`config.mk`:
```
export PLATFORM = asap7
export DESIGN_NAME = telemetry_framer
export DESIGN_NICKNAME = d
export VERILOG_FILES = /design/src/rtl/telemetry_framer.sv
export SDC_FILE = /design/constraint.sdc
export NUM_CORES = 1
export LEC_CHECK = 0
export BUFFER_PORTS_ARGS = -buffer_cell BUFx4_ASAP7_75t_R
export CORE_ASPECT_RATIO = 1.25
export CORE_MARGIN = 1.2
export CORE_UTILIZATION = 40
export CORNER = TC
export DETAILED_ROUTE_END_ITERATION = 8
export PLACE_DENSITY_LB_ADDON = 0.05
export SLEW_MARGIN = 20
export SYNTH_ARGS = -nofsm -noshare
export SYNTH_HDL_FRONTEND = slang
export SYNTH_SLANG_ARGS = --single-unit
```
`constraint.sdc`:
```
# times in ps, capacitances in fF
create_clock -name clock -period 710 [get_ports clock]
set_input_delay 35.5 -clock clock [delete_from_list [all_inputs] [get_ports clock]]
set_output_delay 35.5 -clock clock [all_outputs]
set_load 5 [all_outputs]
```
`src/rtl/telemetry_framer.sv`:
```
// Periodically snapshots angle + latest channel samples and streams them as a checksummed byte frame to a UART.
// Latency: frame starts on the edge where the period counter wraps; backpressure is tx_busy, one uart_rdy per byte.
module telemetry_framer #(
    parameter int          NUM_CH   = 2,
    parameter int          SAMPLE_W = 18,
    parameter int          PERIOD   = 100_000_000,
    parameter logic [7:0]  HEADER   = 8'hA5
) (
    input  logic                             clock,
    input  logic                             reset,
    input  logic                             enable,
    input  logic [NUM_CH-1:0][SAMPLE_W-1:0]  ch_data,
    input  logic [NUM_CH-1:0]                ch_rdy,
    input  logic [7:0]                       angle,
    input  logic                             tx_busy,
    output logic [7:0]                       uart_data,
    output logic                             uart_rdy,
    output logic                             frame_active,
    output logic [15:0]                      frame_count,
    output logic                             overrun
);

    localparam int BPC = (SAMPLE_W + 7) / 8;
    localparam int L   = 4 + NUM_CH * BPC;
    localparam int CW  = (PERIOD > 1) ? $clog2(PERIOD) : 1;
    localparam int IW  = $clog2(L);

    typedef enum logic [2:0] {
        IDLE,
        LOAD,
        STROBE,
        WAIT_ACK,
        WAIT_DONE
    } state_t;

    state_t                             state_q, state_d;
    logic [NUM_CH-1:0][SAMPLE_W-1:0]    lat_q;
    logic [CW-1:0]                      cnt_q, cnt_d;
    logic [IW-1:0]                      idx_q, idx_d;
    logic [L-1:0][7:0]                  frame_q, frame_d, snap_d;
    logic [15:0]                        fcnt_q, fcnt_d, fcnt_inc;
    logic                               ovr_q, ovr_d;
    logic                               tick;
    logic [8*BPC-1:0]                   ext;
    logic [7:0]                         csum;

    always_ff @(posedge clock) begin
        if (reset) begin
            lat_q <= '0;
        end else begin
            for (int i = 0; i < NUM_CH; i++) begin
                if (ch_rdy[i]) lat_q[i] <= ch_data[i];
            end
        end
    end

    always_comb begin
        cnt_d = cnt_q;
        if (!enable)                        cnt_d = '0;
        else if (cnt_q == CW'(PERIOD - 1))  cnt_d = '0;
        else                                cnt_d = cnt_q + CW'(1);
    end

    assign tick     = enable && (cnt_q == CW'(PERIOD - 1));
    assign fcnt_inc = fcnt_q + 16'd1;

    // Frame image built from pre-edge latch values so a coincident ch_rdy lands in the next frame.
    always_comb begin
        snap_d    = '0;
        ext       = '0;
        csum      = '0;
        snap_d[0] = HEADER;
        snap_d[1] = fcnt_inc[7:0];
        snap_d[2] = angle;
        for (int c = 0; c < NUM_CH; c++) begin
            ext = (8*BPC)'(lat_q[c]);
            for (int b = 0; b < BPC; b++) begin
                snap_d[3 + c*BPC + b] = ext[8*(BPC-1-b) +: 8];
            end
        end
        for (int k = 1; k < L - 1; k++) begin
            csum = csum + snap_d[k];
        end
        snap_d[L-1] = csum;
    end

    always_comb begin
        state_d  = state_q;
        idx_d    = idx_q;
        frame_d  = frame_q;
        fcnt_d   = fcnt_q;
        ovr_d    = ovr_q;
        uart_rdy = 1'b0;
        case (state_q)
            IDLE: begin
                if (tick) begin
                    state_d = LOAD;
                    idx_d   = '0;
                    frame_d = snap_d;
                    fcnt_d  = fcnt_inc;
                end
            end
            LOAD:      state_d = STROBE;
            STROBE: begin
                if (!tx_busy) begin
                    uart_rdy = 1'b1;
                    state_d  = WAIT_ACK;
                end
            end
            WAIT_ACK: begin
                if (tx_busy) state_d = WAIT_DONE;
            end
            WAIT_DONE: begin
                if (!tx_busy) begin
                    if (idx_q == IW'(L - 1)) begin
                        state_d = IDLE;
                    end else begin
                        idx_d   = idx_q + IW'(1);
                        state_d = LOAD;
                    end
                end
            end
            default:   state_d = IDLE;
        endcase
        if (tick && (state_q != IDLE)) ovr_d = 1'b1;
    end

    always_ff @(posedge clock) begin
        if (reset) begin
            state_q <= IDLE;
            cnt_q   <= '0;
            idx_q   <= '0;
            frame_q <= '0;
            fcnt_q  <= '0;
            ovr_q   <= 1'b0;
        end else begin
            state_q <= state_d;
            cnt_q   <= cnt_d;
            idx_q   <= idx_d;
            frame_q <= frame_d;
            fcnt_q  <= fcnt_d;
            ovr_q   <= ovr_d;
        end
    end

    assign uart_data    = (state_q == IDLE) ? 8'h00 : frame_q[idx_q];
    assign frame_active = (state_q != IDLE);
    assign frame_count  = fcnt_q;
    assign overrun      = ovr_q;

endmodule
```
* Word-level counts from Yosys, hierarchy flattened
Index checks and enable logic that the tools add are counted.
** Storage, ports and cells
- Register bits after elaboration :: 148
** Cells by class
- Equality and inequality tests :: 11
- Mux-type cells :: 15
- Add/sub/neg operators :: 10
- Bitwise logic cells :: 1
- Reductions and logical operators :: 9
- Magnitude comparators :: 1
** Operators with widths (number)
- $add A8 B8 Y8 :: 5
- $bmux W8 S4 :: 1
- $add A27 B1 Y27 const B :: 1
- $eq A27 B27 Y1 const B :: 1
- $add A16 B1 Y16 const B :: 1
- $add A8 B2 Y8 :: 2
- $mux W8 :: 2
- $pmux W3 S5 :: 1
- $mux W3 :: 4
- $mux W4 :: 3
- $ne A2 B2 Y1 const B :: 5
- $pmux W4 S2 :: 1
- $reduce_and A4 Y1 :: 2
- $eq A3 B2 Y1 const B :: 2
- $lt A4 B5 Y1 const B :: 1
- $add A4 B1 Y4 const B :: 1
- $eq A4 B4 Y1 const B :: 1
- $eq A3 B1 Y1 const B :: 1
- $eq A3 B3 Y1 const B :: 1
- $logic_not A3 Y1 :: 1
- $mux W1 :: 3
- $reduce_bool A3 Y1 :: 1
- $reduce_or A3 Y1 :: 1
- $logic_and A1 B1 Y1 :: 2
- 3 further kinds :: 3

* Depth between registers and ports, before layout
Gate-level depths: netlist of run 1.
- Depth after elaboration :: 8
- Gate-level depth with buffers :: 18

* Worst setup path before layout of run 1
No wires, ideal clock.
- Path kind :: register to register
- Start point :: register lat_q (netlist bit ext[1])
- End point :: register frame_q[79] in the netlist's numbering
- Period minus slack after synthesis :: 666.5 ps
- Arrival :: 646.2 ps
- Stages on the path, launching flop included :: 18
- Library setup time :: 20.2 ps
- Setup slack :: 43.5 ps
- Path through :: DFFHQNx1 -> FAx1 -> INVx1 -> FAx1 -> INVx1 -> FAx1 -> INVx1 -> FAx1 -> AND3x1 -> FAx1 -> INVx1 -> AO22x1 -> OA211x2 -> OR3x1 -> AO21x1 -> OA211x2 -> XNOR2x2 -> OA211x2
** Between the ends
- Cells in the longest elaborated chain, start to end :: 1
** Ends and longest elaborated chain
- from (decl) :: RTL line 37 : logic [NUM_CH-1:0][SAMPLE_W-1:0] lat_q;
- from (signal, indexed assignment) :: RTL line 52 : if (ch_rdy[i]) lat_q[i] <= ch_data[i];
- $add A8 B8 Y8 :: RTL line 82 : csum = csum + snap_d[k];
- to (signal assigned) :: RTL line 140 : frame_q <= frame_d;
- to (decl) :: RTL line 40 : logic [L-1:0][7:0] frame_q, frame_d, snap_d;
Every way passes these cells.
A chain may end at the register's enable or synchronous reset.

* Worst setup path in the final report of run 1
- Start point :: register lat_q[1] in the netlist's numbering
- End point :: register frame_q[79] in the netlist's numbering
** Between the ends
- Cells in the longest elaborated chain, start to end :: 4
** Ends and longest elaborated chain (RTL line)
- $add A8 B8 Y8 :: 82
- $add A8 B2 Y8 :: 82
- $add A8 B8 Y8 (2 in series) :: 82
Every way passes these cells.

==> metrics.md, run 1 <==
| Metric | Value |
|---|---|
| Port Buffers | 76 |
| Final WL | between 2000 and 3000 um |
| Placed cells | around 1000 |
| Fmax | around 1500 MHz |
| Leakage | 120.7 nW |
| Layout Cells excl Fill | 1092 |
| Crit share post-route | 95.74% |
| Slew headroom | around two fifths |
| Seq cells post-synth | 140 |
| CTS sink cnt | 140 |
| Unrepaired setup endpoints after global routing | yes |
| Finished Cell Area | 128.3 um2 |
| Clk buf depth | 2 |
| Final global-route overflow total | 0 |
| Die X | between 15 and 20 um |
| Final setup skew | 5.881 ps |
| Count leader, synth | DFFHQNx1 |
| Multi-input gate area | 60.26 um2 |
| Post-DR vias/cell | 7.014 |
| Placed Instance Area | 118.3 um2 |
| Gr usage total | between 8 and 9% |
| DRT antenna net count | 0 |
| Post-Syn Area | 109.8 um2 |
| Crit start category | flip-flop |
| Final Critical Period | about 680 ps |
| Syn nets | 915 |
| Syn. warnings | 1 |
| Largest net degree at the start of global routing | 94 |
| Final setup violation count | 0 |
| Fin Hold WS | 4.816 ps |
| Synth area leaders | DFFHQNx1, OA211x2, NAND2x1 |
| # IOs | between 70 and 80 |
| Die area | 360.2 um2 |
| Root buf cell | BUFx4 |
| Cell taking the most area after synthesis | DFFHQNx1 |
| Vias post-DR | approximately 7700 |
| Status | finished, final reports clean |
| Critical Path RT | 781 ps |
| Worst-Skew Late Latency | 85 ps |
| Sequential-to-total area share from yosys stat | approximately 37% |
| Count of pins over their slew limit | 0 |
| Prevailing post-synth register cell | DFFHQNx1 |
| Power per cell area | 5589 nW/um2 |
| Peak VDD IR | 0.001917 V |
| First-pass GRT wire length | 3866 um |
| TritonCTS clock tree | built |
| Worst Path Class, Setup | flip-flop to flip-flop |
| Initial core utilization | roughly two fifths |
| Synth top area share | 37.19% |
| Rows | 68 |
| Antenna Cells | 0 |
| HP Class | input port to flip-flop |
| Reg area | 40.82 um2 |
| Wirelength per Cell | 2.304 um |
| Iteration-0 DRC Markers | between 150 and 200 |
| Fin. Hold Viols | 0 |
| Async set-reset flop share out of synthesis | 0% |
| Vias in the first global route | between 7000 and 8000 |
| Area Overhead vs Synth | 16.85% |
| Cts bufs inserted | 17 |
| Setup TNS | 0 ps |
| Clock transition at path regs | 16 ps |
| DRC viols | 0 |
| Mapped Avg Cell Area | ~0.13 um2 |
| Fin util | 47.39% |
| CP Max Fanout | 4 |
| Chip Height | around 21 um |
| First-pass DRT Iterations | 3 |
| Detailed Place HPWL | 1869 um |
| Share of cells above drive strength 1 | 42.15% |
| Core ar. | 270.7 um2 |
| Final #Nets | 1022 |
| H-tree levels | 4 |
| Syn Inst Count | 836 |
| Cell variety after synth | 34 |
| Worst Tran Pin Value | 189.5 ps |
| Max-cap violations | 0 |
| Worst Path Arrival | 751 ps |
| Synth top cells by count | DFFHQNx1, NAND2x1, OA211x2 |
| Crit. End Element | flip-flop |
| GPL Wtd Cong | 0.5500 |
| Fillers | 1417 |
[repair_timing]
item | in CTS | in global routing
resized for setup | 0 | 3
setup buffers | 0 | 5
hold buffers | 51 | 1
setup endpoints to repair | 0 | 1
endpoints found under the hold margin | 56 | 1
[final timing paths]
kind	startpoint	to	slack [ps]	cells after the start
setup / recovery	lat_q[1]	frame_q[79]	30	17
setup reg to reg	lat_q[1]	frame_q[79]	30	17
hold / removal	tx_busy	state_q[1]	5	4
hold reg to reg	frame_count[14]	frame_count[14]	59	1
[stage by stage]
| step | total power, mW | setup WS [ps] |
|---|---|---|
| after floorplan | 0.4402 | 43.55 |
| after global placement | 0.4686 | 14.60 |
| after detailed placement | 0.4703 | 5.758 |
| after CTS | 0.7118 | 7.707 |
| after global routing | 0.7376 | -2.656 |
| final | 0.7170 | 30.26 |
[worst max-delay path, cell delays in order, from the launching register on]
cell and delay, ps:
DFFHQNx1 59, INVx2 16, FAx1 68, FAx1 68
INVx1 21, FAx1 46, INVx1 19, FAx1 70
AND3x2 35, FAx1 29, INVx1 26, AO22x1 30
OA211x2 39, OR3x1 31, AO21x1 20, OA211x2 35
XNOR2x2 29, OA211x2 24
[layout make-up]
class                      count  share of cell area (%)
clock buffer                  26                   3.796
timing repair buffer         149                   10.62
multi-input combinational    540                   46.98
inverter                      95                   3.273
clock inverter                 6                  0.4205
tap                          136                   3.092
sequential                   140                   31.83
[per-layer routing]
metal  routed length (um)  track usage (%)
M7                      0                0
M6                      0                0
M5                     69            2.086
M4                    145            2.067
M3                   1308            18.32
M2                    993            18.84
[power breakdown]
group | switching, mW | leakage [nW] | total (mW) | internal [mW]
sequential | 0.00848 | 30.9 | 0.250 | 0.241
clock | 0.0980 | 7.78 | 0.241 | 0.143
combinational | 0.105 | 82.0 | 0.226 | 0.121
[sequential cells by signal (all words and copies together), names as in the netlist]
signal	cells
frame_q	60
cnt_q	27
ext	18
lat_q	18
frame_count	9
idx_q	4
state_q	3
overrun	1
[cell families (layout without fill, tap and decap cells)]
logic type | count (synthesis) | in the layout | synth area share (%)
adders and majority gates | 31 | 31 | 5.632
buffers and inverters | 156 | 276 | 7.929
xor gates and xnor gates | 43 | 43 | 6.296
and+or+nand+nor | 274 | 274 | 22.75
DFF | 140 | 140 | 37.19
AOI/OAI and AO/OA | 192 | 192 | 20.20
[placed cells by master (no fill, tap or decap), types with 15 or more instances in the layout]
cell type	count
OR3x1	21
BUFx4	77
AND2x2	24
FAx1	29
NAND2x1	132
BUFx3	20
OR2x2	15
DFFHQNx1	140
OA21x2	23
OAI21x1	15
INVx1	92
BUFx10	19
AO21x1	20
BUFx2	55
OA211x2	107
AND3x1	33
XNOR2x2	35
Power figures use the tool's default switching activity.
==> run 2, diff against run 1 <==
--- a/config.mk
+++ b/config.mk
@@ -11,7 +11,7 @@
 export CORE_UTILIZATION = 40
 export CORNER = TC
 export DETAILED_ROUTE_END_ITERATION = 8
-export PLACE_DENSITY_LB_ADDON = 0.05
+export PLACE_DENSITY = 0.64
 export SLEW_MARGIN = 20
 export SYNTH_ARGS = -nofsm -noshare
 export SYNTH_HDL_FRONTEND = slang
==> metrics.md, run 2 (synthesis results as in run 1) <==
| Metric | Value |
|---|---|
| Crit start category | flip-flop |
| Final global-route overflow total | 0 (unchanged) |
| Max-cap violations | 0 (unchanged) |
| Leakage | 123.0 nW (+1.9%) |
| Core ar. | 270.7 um2 (unchanged) |
| Flop pwr share | 32.7% (-2.1 points) |
| Clk buf depth | 2 (unchanged) |
| Final Critical Period | 687.3 ps (+7.608 ps) |
| Worst r2r path cells | 16 (-1) |
| HP Class | input port to flip-flop |
| Die area | 360.2 um2 (unchanged) |
| Wirelength per Cell | 2.195 um (-4.8%) |
| Crit share post-route | 96.81% (+1.1 points) |
| Largest net degree at the start of global routing | 61 (-35%) |
| RR Endpoint | frame_q[79] |
| Final WL | 2403 um (-4.5%) |
| Net Sw Frac | 27.87% (-1.7 points) |
| Cts bufs inserted | 17 (unchanged) |
| CP Max Fanout | 5 (+1) |
| Fillers | 1353 (-4.5%) |
| CTS sink cnt | 140 (unchanged) |
| GPL Wtd Cong | 0.5680 (+3.3%) |
| Count of pins over their slew limit | 0 (unchanged) |
| Final setup skew | 5.542 ps (-0.3382 ps) |
| Peak VDD IR | 0.001845 V (-3.7%) |
| Clock group share of total power | 37.8% (+4.1 points) |
| Rows | 68 (unchanged) |
| Worst Path Class, Setup | flip-flop to flip-flop |
| Top flop regs | frame_q (60), cnt_q (27) |
| First-pass DRT Iterations | 4 (+1) |
| Pwr Total | 762.4 uW (+6.3%) |
| Detailed Place HPWL | 1783 um (-4.6%) |
| Port Buffers | 76 (unchanged) |
| Most common cell after layout, fill and taps aside | DFFHQNx1 |
| Root buf cell | BUFx4 |
| TritonCTS clock tree | built |
| Worst Path Arrival | 758 ps (+8 ps) |
| Setup TNS | 0 ps (unchanged) |
| Crit path to | frame_q[79] |
| Final #Nets | 1025 (+0.29%) |
| Post-DR vias/cell | 6.994 (-0.29%) |
| # IOs | 77 (unchanged) |
| Iteration-0 DRC Markers | 153 (-5.6%) |
| Antenna Cells | 0 (unchanged) |
| Gate power share | 29.4% (-2.1 points) |
| Area Overhead vs Synth | 18.09% |
| Worst setup startpoint | frame_q[8] |
| Clock transition at path regs | 16 ps (about the same) |
| Gr usage total | 8.145% (-0.41 points) |
| Die X | 17.22 um (unchanged) |
| Max reg flops | 60 (unchanged) |
| First-pass GRT wire length | 3706 um (-4.1%) |
| Status | finished, final reports clean |
| Share of cells above drive strength 1 | 42.23% (+0.077 points) |
| Flop-to-flop setup slack | 23 ps (-8 ps) |
| H-tree levels | 4 (unchanged) |
| DRC viols | 0 (unchanged) |
| Fmax | 1455 MHz (-1.1%) |
| Fin. Hold Viols | 0 (unchanged) |
| Crit. End Element | flip-flop |
| Final setup violation count | 0 (unchanged) |
| Fin util | 47.89% (+0.50 points) |
| DRT antenna net count | 0 (unchanged) |
| Most frequent cells in the layout | DFFHQNx1, NAND2x1, OA211x2, INVx1, BUFx4 |
| Worst Tran Pin Value | 203.8 ps (+14.28 ps) |
| Vias post-DR | 7658 (-0.013%) |
| Biggest register | frame_q |
| Vias in the first global route | 7144 (-1.3%) |
| Slew headroom | 36.33% (-4.5 points) |
| Chip Height | 20.92 um (unchanged) |
| Worst-Skew Late Latency | 86 ps (about the same) |
| Power per cell area | 5881 nW/um2 (+5.2%) |
| Critical Path RT | 781 ps (about the same) |
| P_int | 549.8 uW (+8.8%) |
| Initial core utilization | 40.56% (unchanged) |
| Reg2reg start | frame_q[8] |
| Sw power | 212.5 uW (+0.38%) |
run 2: changes by cell type in the layout (fill, tap and decap cells not counted):
cell	change
BUFx3	-2
BUFx10	-1
INVx2	-1
BUFx24	+4
BUFx4f	-1
INVx1	+1
INVx3	+1
BUFx6f	+2
BUFx2	+1
BUFx16f	-1
run 2: worst min path at each step:
stage / slack [ps] / to / depth (start not counted) / startpoint
2_1_floorplan: 37 / state_q[2] / 1 / tx_busy
3_3_place_gp: 58 / frame_q[0] / 1 / frame_q[0]
3_5_place_dp: 58 / frame_q[0] / 1 / frame_q[0]
4_1_cts: 2 / ext[17] / 3 / ch_data[35]
5_1_grt: 0.02 / ext[10] / 3 / ch_data[28]
6_report: 5 / ext[10] / 3 / ch_data[28]
run 2: layer usage:
layer  up-vias  global-route usage [%]  routed length [um]  part of all wire [%]
M7           -                       0                   0                     0
M6           0                       0                   0                     0
M5           2                   2.747                  93                   3.9
M4          79                   2.078                 146                   6.1
M3         340                   17.17                1256                    52
M2        4255                   17.51                 905                    38
M1        2982                       -                   -                     -
run 2: worst max-delay path, stage by stage, from the launching register on:
cell	delay, ps
DFFHQNx1	67
OR3x1	42
NAND2x1	25
FAx1	51
INVx1	20
FAx1	69
FAx1	85
XNOR2x2	45
FAx1	28
INVx1	26
AO22x1	32
OA211x2	42
OR3x1	31
AO21x1	20
OA211x2	35
XNOR2x2	29
OA211x2	24
run 2: timing repair:
item	in CTS	in global routing
hold buffers	51	5
hold endpoints to repair	56	5
setup endpoints to repair	0	1
resized for setup	0	2
setup buffers	0	6
run 2: layout make-up:
cell class | instances | area [um2] | share of cell area [%]
Clock inverter | 7 | 0.6124 | 0.4724
Tap cell | 136 | 3.966 | 3.059
Multi-Input combinational cell | 540 | 60.26 | 46.49
Timing Repair Buffer | 152 | 13.71 | 10.57
Clock buffer | 25 | 6.080 | 4.690
Sequential cell | 140 | 40.82 | 31.49
Inverter | 95 | 4.184 | 3.228
run 2: power groups by stage:
stage	logic (mW)	registers [mW]	clock network (mW)
after floorplan	0.186	0.254	0
after detailed placement	0.211	0.257	0
after global routing	0.234	0.249	0.298
after CTS	0.216	0.250	0.291
final	0.224	0.250	0.289
after global placement	0.210	0.257	0
run 2: per-stage QoR:
stage | setup slack, ps | cell area [um2] | hold slack (ps) | std cells
final | 22.66 | 129.6 | 5.394 | 1095
after global routing | -1.194 | 129.6 | 0.01830 | 1095
after CTS | 9.132 | 128.7 | 1.521 | 1084
after detailed placement | 5.740 | 118.3 | 57.96 | 1001
after global placement | 15.69 | 118.3 | 57.90 | 1001
after floorplan | 43.55 | 109.8 | 37.35 | 836
